$ cat src/rtl/simon_display_mux_pkg.sv
// Shared constants, types and helpers for the Simon multiplexed 7-segment display driver.
// Segment patterns are ordered {g,f,e,d,c,b,a}, active-high.
package simon_display_mux_pkg;

  localparam logic [6:0] SEG_OFF  = 7'b0000000;
  localparam logic [6:0] SEG_DASH = 7'b1000000;

  localparam logic [6:0] SEG_FONT [0:9] = '{
    7'b0111111, 7'b0000110, 7'b1011011, 7'b1001111, 7'b1100110,
    7'b1101101, 7'b1111101, 7'b0000111, 7'b1111111, 7'b1101111
  };

  typedef enum logic {
    CONV_IDLE,
    CONV_RUN
  } conv_state_e;

  function automatic int bcd_width(input int num_digits);
    return 4 * num_digits;
  endfunction

  // Non-decimal nibbles cannot come out of the converter but map to blank anyway.
  function automatic logic [6:0] seg_font(input logic [3:0] digit);
    logic [6:0] pattern;
    pattern = SEG_OFF;
    for (int i = 0; i < 10; i++) begin
      if (digit == 4'(i)) pattern = SEG_FONT[i];
    end
    return pattern;
  endfunction

endpackage

$ cat src/rtl/simon_display_mux_if.sv
// Value-load handshake, display controls and pad-side outputs of the display driver.
// master = game FSM / pad mapping side, slave = the display driver.
interface simon_display_mux_if #(
  parameter int NUM_DIGITS  = 2,
  parameter int VALUE_WIDTH = 7
);

  logic [VALUE_WIDTH-1:0] value;
  logic                   value_valid;
  logic                   busy;
  logic                   overflow;
  logic                   seg_inv;
  logic                   blank_lz;
  logic                   blink_en;
  logic [6:0]             seg;
  logic [NUM_DIGITS-1:0]  dig;

  modport master (
    output value, value_valid, seg_inv, blank_lz, blink_en,
    input  busy, overflow, seg, dig
  );

  modport slave (
    input  value, value_valid, seg_inv, blank_lz, blink_en,
    output busy, overflow, seg, dig
  );

endinterface

$ cat src/rtl/simon_display_mux_bin2bcd_seq.sv
// Sequential double-dabble converter: one shift/add-3 step per cycle, VALUE_WIDTH steps.
// done marks the last step; bcd/ovf carry that step's result so the caller can commit on the same edge.
module bin2bcd_seq
  import simon_display_mux_pkg::*;
#(
  parameter int VALUE_WIDTH = 7,
  parameter int NUM_DIGITS  = 2,
  localparam int BCD_W      = bcd_width(NUM_DIGITS)
) (
  input  logic                   clk,
  input  logic                   rst_n,
  input  logic                   start,
  input  logic [VALUE_WIDTH-1:0] bin,
  output logic                   busy,
  output logic                   done,
  output logic [BCD_W-1:0]       bcd,
  output logic                   ovf
);

  localparam int CNT_W = $clog2(VALUE_WIDTH + 1);
  localparam logic [CNT_W-1:0] LAST_STEP = CNT_W'(VALUE_WIDTH - 1);

  conv_state_e            state_q, state_d;
  logic [VALUE_WIDTH-1:0] bin_q, bin_d;
  logic [BCD_W-1:0]       bcd_q, bcd_d;
  logic [BCD_W-1:0]       bcd_adj, bcd_step;
  logic [CNT_W-1:0]       cnt_q, cnt_d;
  logic                   ovf_q, ovf_d, ovf_step;
  logic                   last_step;

  // A 1 leaving the top BCD bit means the value has crossed 10**NUM_DIGITS.
  always_comb begin : dabble_step
    bcd_adj = bcd_q;
    for (int i = 0; i < NUM_DIGITS; i++) begin
      if (bcd_q[4*i +: 4] >= 4'd5) bcd_adj[4*i +: 4] = bcd_q[4*i +: 4] + 4'd3;
    end
    bcd_step = {bcd_adj[BCD_W-2:0], bin_q[VALUE_WIDTH-1]};
    ovf_step = ovf_q | bcd_adj[BCD_W-1];
  end

  assign last_step = (state_q == CONV_RUN) && (cnt_q == LAST_STEP);

  always_comb begin : conv_fsm
    state_d = state_q;
    bin_d   = bin_q;
    bcd_d   = bcd_q;
    cnt_d   = cnt_q;
    ovf_d   = ovf_q;
    case (state_q)
      CONV_IDLE: begin
        if (start) begin
          state_d = CONV_RUN;
          bin_d   = bin;
          bcd_d   = '0;
          cnt_d   = '0;
          ovf_d   = 1'b0;
        end
      end
      CONV_RUN: begin
        bin_d = bin_q << 1;
        bcd_d = bcd_step;
        ovf_d = ovf_step;
        cnt_d = cnt_q + CNT_W'(1);
        if (last_step) begin
          state_d = CONV_IDLE;
          if (start) begin
            state_d = CONV_RUN;
            bin_d   = bin;
            bcd_d   = '0;
            cnt_d   = '0;
            ovf_d   = 1'b0;
          end
        end
      end
      default: state_d = CONV_IDLE;
    endcase
  end

  always_ff @(posedge clk or negedge rst_n) begin
    if (!rst_n) begin
      state_q <= CONV_IDLE;
      bin_q   <= '0;
      bcd_q   <= '0;
      cnt_q   <= '0;
      ovf_q   <= 1'b0;
    end else begin
      state_q <= state_d;
      bin_q   <= bin_d;
      bcd_q   <= bcd_d;
      cnt_q   <= cnt_d;
      ovf_q   <= ovf_d;
    end
  end

  assign busy = (state_q == CONV_RUN);
  assign done = last_step;
  assign bcd  = bcd_step;
  assign ovf  = ovf_step;

endmodule

$ cat src/rtl/simon_display_mux.sv
// N-digit multiplexed 7-segment driver: sequential BCD conversion with a one-deep pending load,
// dead-time digit scan, leading-zero blanking, blink, overflow dashes and runtime polarity select.
module simon_display_mux
  import simon_display_mux_pkg::*;
#(
  parameter int NUM_DIGITS   = 2,
  parameter int VALUE_WIDTH  = 7,
  parameter int REFRESH_DIV  = 1024,
  parameter int DEAD_CYCLES  = 8,
  parameter int BLINK_FRAMES = 32
) (
  input logic                clk,
  input logic                rst_n,
  simon_display_mux_if.slave bus
);

  localparam int BCD_W = bcd_width(NUM_DIGITS);
  localparam int PRE_W = $clog2(REFRESH_DIV);
  localparam int IDX_W = (NUM_DIGITS > 1) ? $clog2(NUM_DIGITS) : 1;
  localparam int FRM_W = (BLINK_FRAMES > 1) ? $clog2(BLINK_FRAMES) : 1;

  logic                   conv_start, conv_busy, conv_done, conv_ovf;
  logic [VALUE_WIDTH-1:0] conv_bin;
  logic [BCD_W-1:0]       conv_bcd;

  logic                   pend_valid_q, pend_valid_d;
  logic [VALUE_WIDTH-1:0] pend_value_q, pend_value_d;
  logic [BCD_W-1:0]       disp_bcd_q, disp_bcd_d;
  logic                   ovf_q, ovf_d;

  logic [PRE_W-1:0]       presc_q, presc_d;
  logic [IDX_W-1:0]       idx_q, idx_d;
  logic [FRM_W-1:0]       frame_q, frame_d;
  logic                   phase_q, phase_d;

  logic [6:0]             seg_q, seg_d;
  logic [NUM_DIGITS-1:0]  dig_q, dig_d;
  logic [3:0]             cur_digit;
  logic                   cur_blanked;
  logic                   upper_zero;
  logic [NUM_DIGITS-1:0]  blanked;

  bin2bcd_seq #(
    .VALUE_WIDTH (VALUE_WIDTH),
    .NUM_DIGITS  (NUM_DIGITS)
  ) u_bin2bcd (
    .clk   (clk),
    .rst_n (rst_n),
    .start (conv_start),
    .bin   (conv_bin),
    .busy  (conv_busy),
    .done  (conv_done),
    .bcd   (conv_bcd),
    .ovf   (conv_ovf)
  );

  // A strobe on the commit cycle beats the pending value; either restarts the converter back-to-back.
  always_comb begin : load_ctrl
    conv_start   = 1'b0;
    conv_bin     = bus.value;
    pend_valid_d = pend_valid_q;
    pend_value_d = pend_value_q;
    disp_bcd_d   = disp_bcd_q;
    ovf_d        = ovf_q;
    if (!conv_busy) begin
      conv_start = bus.value_valid;
    end else if (conv_done) begin
      disp_bcd_d   = conv_bcd;
      ovf_d        = conv_ovf;
      pend_valid_d = 1'b0;
      if (bus.value_valid) begin
        conv_start = 1'b1;
      end else if (pend_valid_q) begin
        conv_start = 1'b1;
        conv_bin   = pend_value_q;
      end
    end else if (bus.value_valid) begin
      pend_valid_d = 1'b1;
      pend_value_d = bus.value;
    end
  end

  always_comb begin : scan_timing
    presc_d = presc_q + PRE_W'(1);
    idx_d   = idx_q;
    frame_d = frame_q;
    phase_d = phase_q;
    if (presc_q == PRE_W'(REFRESH_DIV - 1)) begin
      presc_d = '0;
      if (idx_q == IDX_W'(NUM_DIGITS - 1)) begin
        idx_d = '0;
        if (frame_q == FRM_W'(BLINK_FRAMES - 1)) begin
          frame_d = '0;
          phase_d = ~phase_q;
        end else begin
          frame_d = frame_q + FRM_W'(1);
        end
      end else begin
        idx_d = idx_q + IDX_W'(1);
      end
    end
  end

  // Digit 0 is never blanked; overflow dashes override blanking.
  always_comb begin : digit_drive
    upper_zero  = 1'b1;
    blanked     = '0;
    cur_digit   = disp_bcd_q[3:0];
    cur_blanked = 1'b0;
    dig_d       = '0;
    for (int i = NUM_DIGITS - 1; i > 0; i--) begin
      upper_zero = upper_zero & (disp_bcd_q[4*i +: 4] == 4'd0);
      blanked[i] = bus.blank_lz & upper_zero & ~ovf_q;
    end
    for (int i = 0; i < NUM_DIGITS; i++) begin
      if (idx_q == IDX_W'(i)) begin
        cur_digit   = disp_bcd_q[4*i +: 4];
        cur_blanked = blanked[i];
      end
    end
    seg_d = ovf_q ? SEG_DASH : seg_font(cur_digit);
    if ((presc_q >= PRE_W'(DEAD_CYCLES)) && !cur_blanked && !(bus.blink_en && phase_q)) begin
      for (int i = 0; i < NUM_DIGITS; i++) begin
        if (idx_q == IDX_W'(i)) dig_d[i] = 1'b1;
      end
    end
  end

  always_ff @(posedge clk or negedge rst_n) begin
    if (!rst_n) begin
      pend_valid_q <= 1'b0;
      pend_value_q <= '0;
      disp_bcd_q   <= '0;
      ovf_q        <= 1'b0;
      presc_q      <= '0;
      idx_q        <= '0;
      frame_q      <= '0;
      phase_q      <= 1'b0;
      seg_q        <= SEG_OFF;
      dig_q        <= '0;
    end else begin
      pend_valid_q <= pend_valid_d;
      pend_value_q <= pend_value_d;
      disp_bcd_q   <= disp_bcd_d;
      ovf_q        <= ovf_d;
      presc_q      <= presc_d;
      idx_q        <= idx_d;
      frame_q      <= frame_d;
      phase_q      <= phase_d;
      seg_q        <= seg_d;
      dig_q        <= dig_d;
    end
  end

  assign bus.busy     = conv_busy;
  assign bus.overflow = ovf_q;
  assign bus.seg      = seg_q ^ {7{bus.seg_inv}};
  assign bus.dig      = dig_q ^ {NUM_DIGITS{bus.seg_inv}};

endmodule
$ cat src/flat_wrapper.sv
// flat-port wrapper written by rule: the top's interface ports become plain ports
module simon_display_mux_flat import simon_display_mux_pkg::*;
#(
  parameter int NUM_DIGITS   = 2,
  parameter int VALUE_WIDTH  = 7,
  parameter int REFRESH_DIV  = 1024,
  parameter int DEAD_CYCLES  = 8,
  parameter int BLINK_FRAMES = 32
)
  (clk, rst_n, bus_value, bus_value_valid, bus_seg_inv, bus_blank_lz, bus_blink_en, bus_busy, bus_overflow, bus_seg, bus_dig);
  simon_display_mux_if #(.NUM_DIGITS(NUM_DIGITS), .VALUE_WIDTH(VALUE_WIDTH)) bus_i ();
  input logic clk;
  input logic rst_n;
  input wire logic [$bits(bus_i.value)-1:0] bus_value;
  input wire logic [$bits(bus_i.value_valid)-1:0] bus_value_valid;
  input wire logic [$bits(bus_i.seg_inv)-1:0] bus_seg_inv;
  input wire logic [$bits(bus_i.blank_lz)-1:0] bus_blank_lz;
  input wire logic [$bits(bus_i.blink_en)-1:0] bus_blink_en;
  output wire logic [$bits(bus_i.busy)-1:0] bus_busy;
  output wire logic [$bits(bus_i.overflow)-1:0] bus_overflow;
  output wire logic [$bits(bus_i.seg)-1:0] bus_seg;
  output wire logic [$bits(bus_i.dig)-1:0] bus_dig;
  assign bus_i.value = bus_value;
  assign bus_i.value_valid = bus_value_valid;
  assign bus_i.seg_inv = bus_seg_inv;
  assign bus_i.blank_lz = bus_blank_lz;
  assign bus_i.blink_en = bus_blink_en;
  assign bus_busy = bus_i.busy;
  assign bus_overflow = bus_i.overflow;
  assign bus_seg = bus_i.seg;
  assign bus_dig = bus_i.dig;
  simon_display_mux #(.NUM_DIGITS(NUM_DIGITS), .VALUE_WIDTH(VALUE_WIDTH), .REFRESH_DIV(REFRESH_DIV), .DEAD_CYCLES(DEAD_CYCLES), .BLINK_FRAMES(BLINK_FRAMES)) u_core (.clk(clk), .rst_n(rst_n), .bus(bus_i));
endmodule
$ cat config.mk
export PLATFORM = ihp-sg13g2
export DESIGN_NAME = simon_display_mux_flat
export DESIGN_NICKNAME = d
export VERILOG_FILES = /design/src/rtl/simon_display_mux_pkg.sv /design/src/rtl/simon_display_mux_if.sv /design/src/rtl/simon_display_mux_bin2bcd_seq.sv /design/src/rtl/simon_display_mux.sv /design/src/flat_wrapper.sv
export SDC_FILE = /design/constraint.sdc
export NUM_CORES = 1
export LEC_CHECK = 0
export BUFFER_PORTS_ARGS = -buffer_cell sg13g2_buf_2
export CORE_ASPECT_RATIO = 0.6
export CORE_MARGIN = 25
export CORE_UTILIZATION = 26
export DETAILED_ROUTE_END_ITERATION = 10
export PLACE_DENSITY_LB_ADDON = 0.25
export SLEW_MARGIN = 20
export SYNTH_ARGS = -nofsm -noshare
export SYNTH_HDL_FRONTEND = slang
export SYNTH_SLANG_ARGS = --single-unit
$ cat constraint.sdc
create_clock -name clk -period 1 [get_ports clk]
set_input_delay 0.05 -clock clk [delete_from_list [all_inputs] [get_ports clk]]
set_output_delay 0.05 -clock clk [all_outputs]
set_load 0.02 [all_outputs]
==> impl_metrics.csv <==
group,metric,value,unit
timing,finalSetupViolCount,0,
synthesis,synth.area.top_cells,"dfrbpq_1 56%, a21oi_1 5.8%, mux2_1 4.3%, xnor2_1 4.0%, a221oi_1 3.7%",
cts,clk_latency,290,ps
power,sw_frac_of_total,22.4,%
power,intPower,7.63,mW
final_layout,drive_gt1_share,19.8,%
synthesis,seq_area_frac_synth,56.0,%
placement,placedCellCount,369,
final_layout,mostFrequentLayoutCells,"60 x dfrbpq_1, 46 x buf_1, 38 x buf_2",
setup_path,startpoint_type,"flop",
synthesis,synth_top_area_share,56.0,%
synthesis,synth_flop_cell,"dfrbpq_1",
routing,ant_nets,0,
timing,grt_setup_unrepaired,"yes",
cts,cts_tree,"done",
global_route,grt_util_all_layers,3.50,%
routing,drt_iter0_markers,131,
synthesis,yosys_warnings,1,
floorplan,nWellTaps,0,
synthesis,syn_inst,299,
floorplan,coreArea,20500,sq um
synthesis,ys_types,27,
final_layout,antenna_cells,0,
floorplan,die_h,163,microns
synthesis,synth_nets,312,
power,pwr-share-clk,33.3,%
synthesis,synth_area_leader_cell,"dfrbpq_1",
final_layout,final_cells,405,
routing,wl_per_cell,23.3,microns
power,cellLeakagePower,881,nW
flow_run,drv_cap,0,
timing,min_period,998,ps
timing,slew_violations,0,
timing,slew_headroom,91.0,%
status,violations,"max-fanout violations",
global_route,overflow,0,
cts,cts.sinks,63,
timing,setup_tns,0,ps
placement,gp_congestion,0.456,
cts,path_clk_slew,30,ps
cts,ctsHtreeMaxLevel,4,
status,status,"finished, violations left",
floorplan,die_w,238,microns
synthesis,synth_area_per_cell,18.4,sq um
final_layout,area_growth,31.4,%
power,seqPwrFrac,47.4,%
final_layout,nNetsFinal,419,
routing,dr_total_vias,2417,
synthesis,netlist_area,5510,sq um
routing,wl,9430,microns
cts,clockBufferDepth,2,
global_route,antenna_found_initial,0,
setup_path,path_max_fanout,3,
final_layout,final_common_cell,"dfrbpq_1",
floorplan,ios,24,
timing,worst_pin_slew,227,ps
floorplan,rows,29,
power,power.density,1360,nW/um^2
setup_path,end_kind,"flop",
setup_path,worstPathRequired,1170,ps
timing,hold_viol_final,0,
routing,drc,0,
global_route,grt_pass1_wl,15600,microns
setup_path,arrival,1170,ps
power,p_comb_share,19.4,%
floorplan,die_area,38700,sq um
placement,postPlaceCellArea,6170,sq um
timing,max_freq,1.00,GHz
global_route,grt_max_degree,17,
power,ir_worst_vdd,0.0113,V
hold_path,min_path_type,"in -> reg",
cts,cts_root_buf,"buf_8",
final_layout,design_area,7240,sq um
floorplan,start_util,26.8,%
placement,port-buffer-count,23,
synthesis,synth_seq_cells,63,
routing,drtPass1Iterations,4,
power,switchingPower,2.20,mW
routing,viasPerCell,5.97,
final_layout,final_core_util,35.3,%
placement,place_hpwl,7230,microns
timing,min_period_over_period,99.8,%
global_route,first_global_vias,2722,
timing,finalClockSkew,3.37,ps
setup_path,critical_path_class,"reg -> reg",
cts,cts_buffers,17,
timing,drv_fanout,1,
power groups by stage:
stage	Sequential (mW)	Combinational [mW]	Clock, mW
after floorplan	4.57	1.22	0
after global placement	4.67	1.76	0
after detailed placement	4.67	1.79	0
after CTS	4.65	1.82	3.34
after global routing	4.72	2.14	3.45
final	4.65	1.90	3.27
kinds of logic after synthesis:
group / count (synthesis) / share of synthesized area, %
buffers and inverters: 29 / 3.59
XOR/XNOR: 28 / 7.38
AO/OA/AOI/OAI: 81 / 15.2
AND/OR/NAND/NOR: 85 / 13.5
multiplexers: 13 / 4.28
flip-flops: 63 / 56.0
synthesized netlist by cell type, types with 8 or more instances:
| master | instances |
|---|---|
| nand2_1 | 20 |
| nor3_1 | 8 |
| nor2_1 | 22 |
| a221oi_1 | 14 |
| xor2_1 | 13 |
| a21oi_1 | 35 |
| o21ai_1 | 22 |
| mux2_1 | 13 |
| inv_1 | 13 |
| xnor2_1 | 15 |
| buf_1 | 10 |
| dfrbpq_1 | 63 |
sequential cells by signal (all words and copies together), names as in the netlist, 2 cells and up:
register / flops
u_core.dig_q: 2
u_core.disp_bcd_q: 8
u_core.frame_q: 5
u_core.pend_value_q: 7
u_core.presc_q: 10
u_core.seg_q: 7
u_core.u_bin2bcd.bcd_q: 8
u_core.u_bin2bcd.bin_q: 7
u_core.u_bin2bcd.cnt_q: 3
stage by stage:
step / total power [mW] / hold WS, ps / setup slack [ps]
final: 9.82 / 180 / 2.35
after global routing: 10.3 / 189 / -54.3
after CTS: 9.80 / 170 / 9.42
after detailed placement: 6.46 / 256 / -23.8
after global placement: 6.43 / 255 / -6.49
after floorplan: 5.79 / 147 / -2.40
critical path: stages, from the launching register on:
cell and delay (ps):
dfrbpq_1 190, nand4_1 200, buf_1 120, nor2_1 110, buf_1 110, nand2_1 70, xnor2_1 90
final cells by class:
| cell class | count | area, sq um |
|---|---|---|
| clock buffer | 17 | 749 |
| clock inverter | 1 | 5.44 |
| fill | 1306 | 13300 |
| inverter | 13 | 70.8 |
| multi-input combinational | 207 | 2270 |
| sequential | 63 | 3090 |
| timing repair buffer | 104 | 1050 |
final timing paths:
check,from,end,slack (ps),depth (start not counted)
max in group asynchronous,rst_n,u_core.frame_q[4],310,4
min in group asynchronous,rst_n,u_core.u_bin2bcd.bin_q[4],350,2
setup / recovery,u_core.presc_q[2],u_core.presc_q[7],2,6
setup reg to reg,u_core.presc_q[2],u_core.presc_q[7],2,6
hold reg to reg,u_core.frame_q[3],u_core.frame_q[3],280,1
hold / removal,bus_blank_lz,u_core.dig_q[1],180,5
metal layers:
metal	vias to the layer above	global-route usage, %	wire, microns
Metal1	1314	-	-
Metal2	1095	7.43	4500
Metal3	8	6.64	4900
Metal4	0	0	28
Metal5	-	0	0
what timing repair did:
action / 4_1_cts / 5_1_grt
setup endpoints to repair: 6 / 33
pin swaps: 1 / 15
hold endpoints to repair: 19 / 0
resized for setup: 2 / 16
setup buffers: 0 / 8
hold buffers: 10 / 0
No activity file was read; power rests on OpenSTA's default activity.
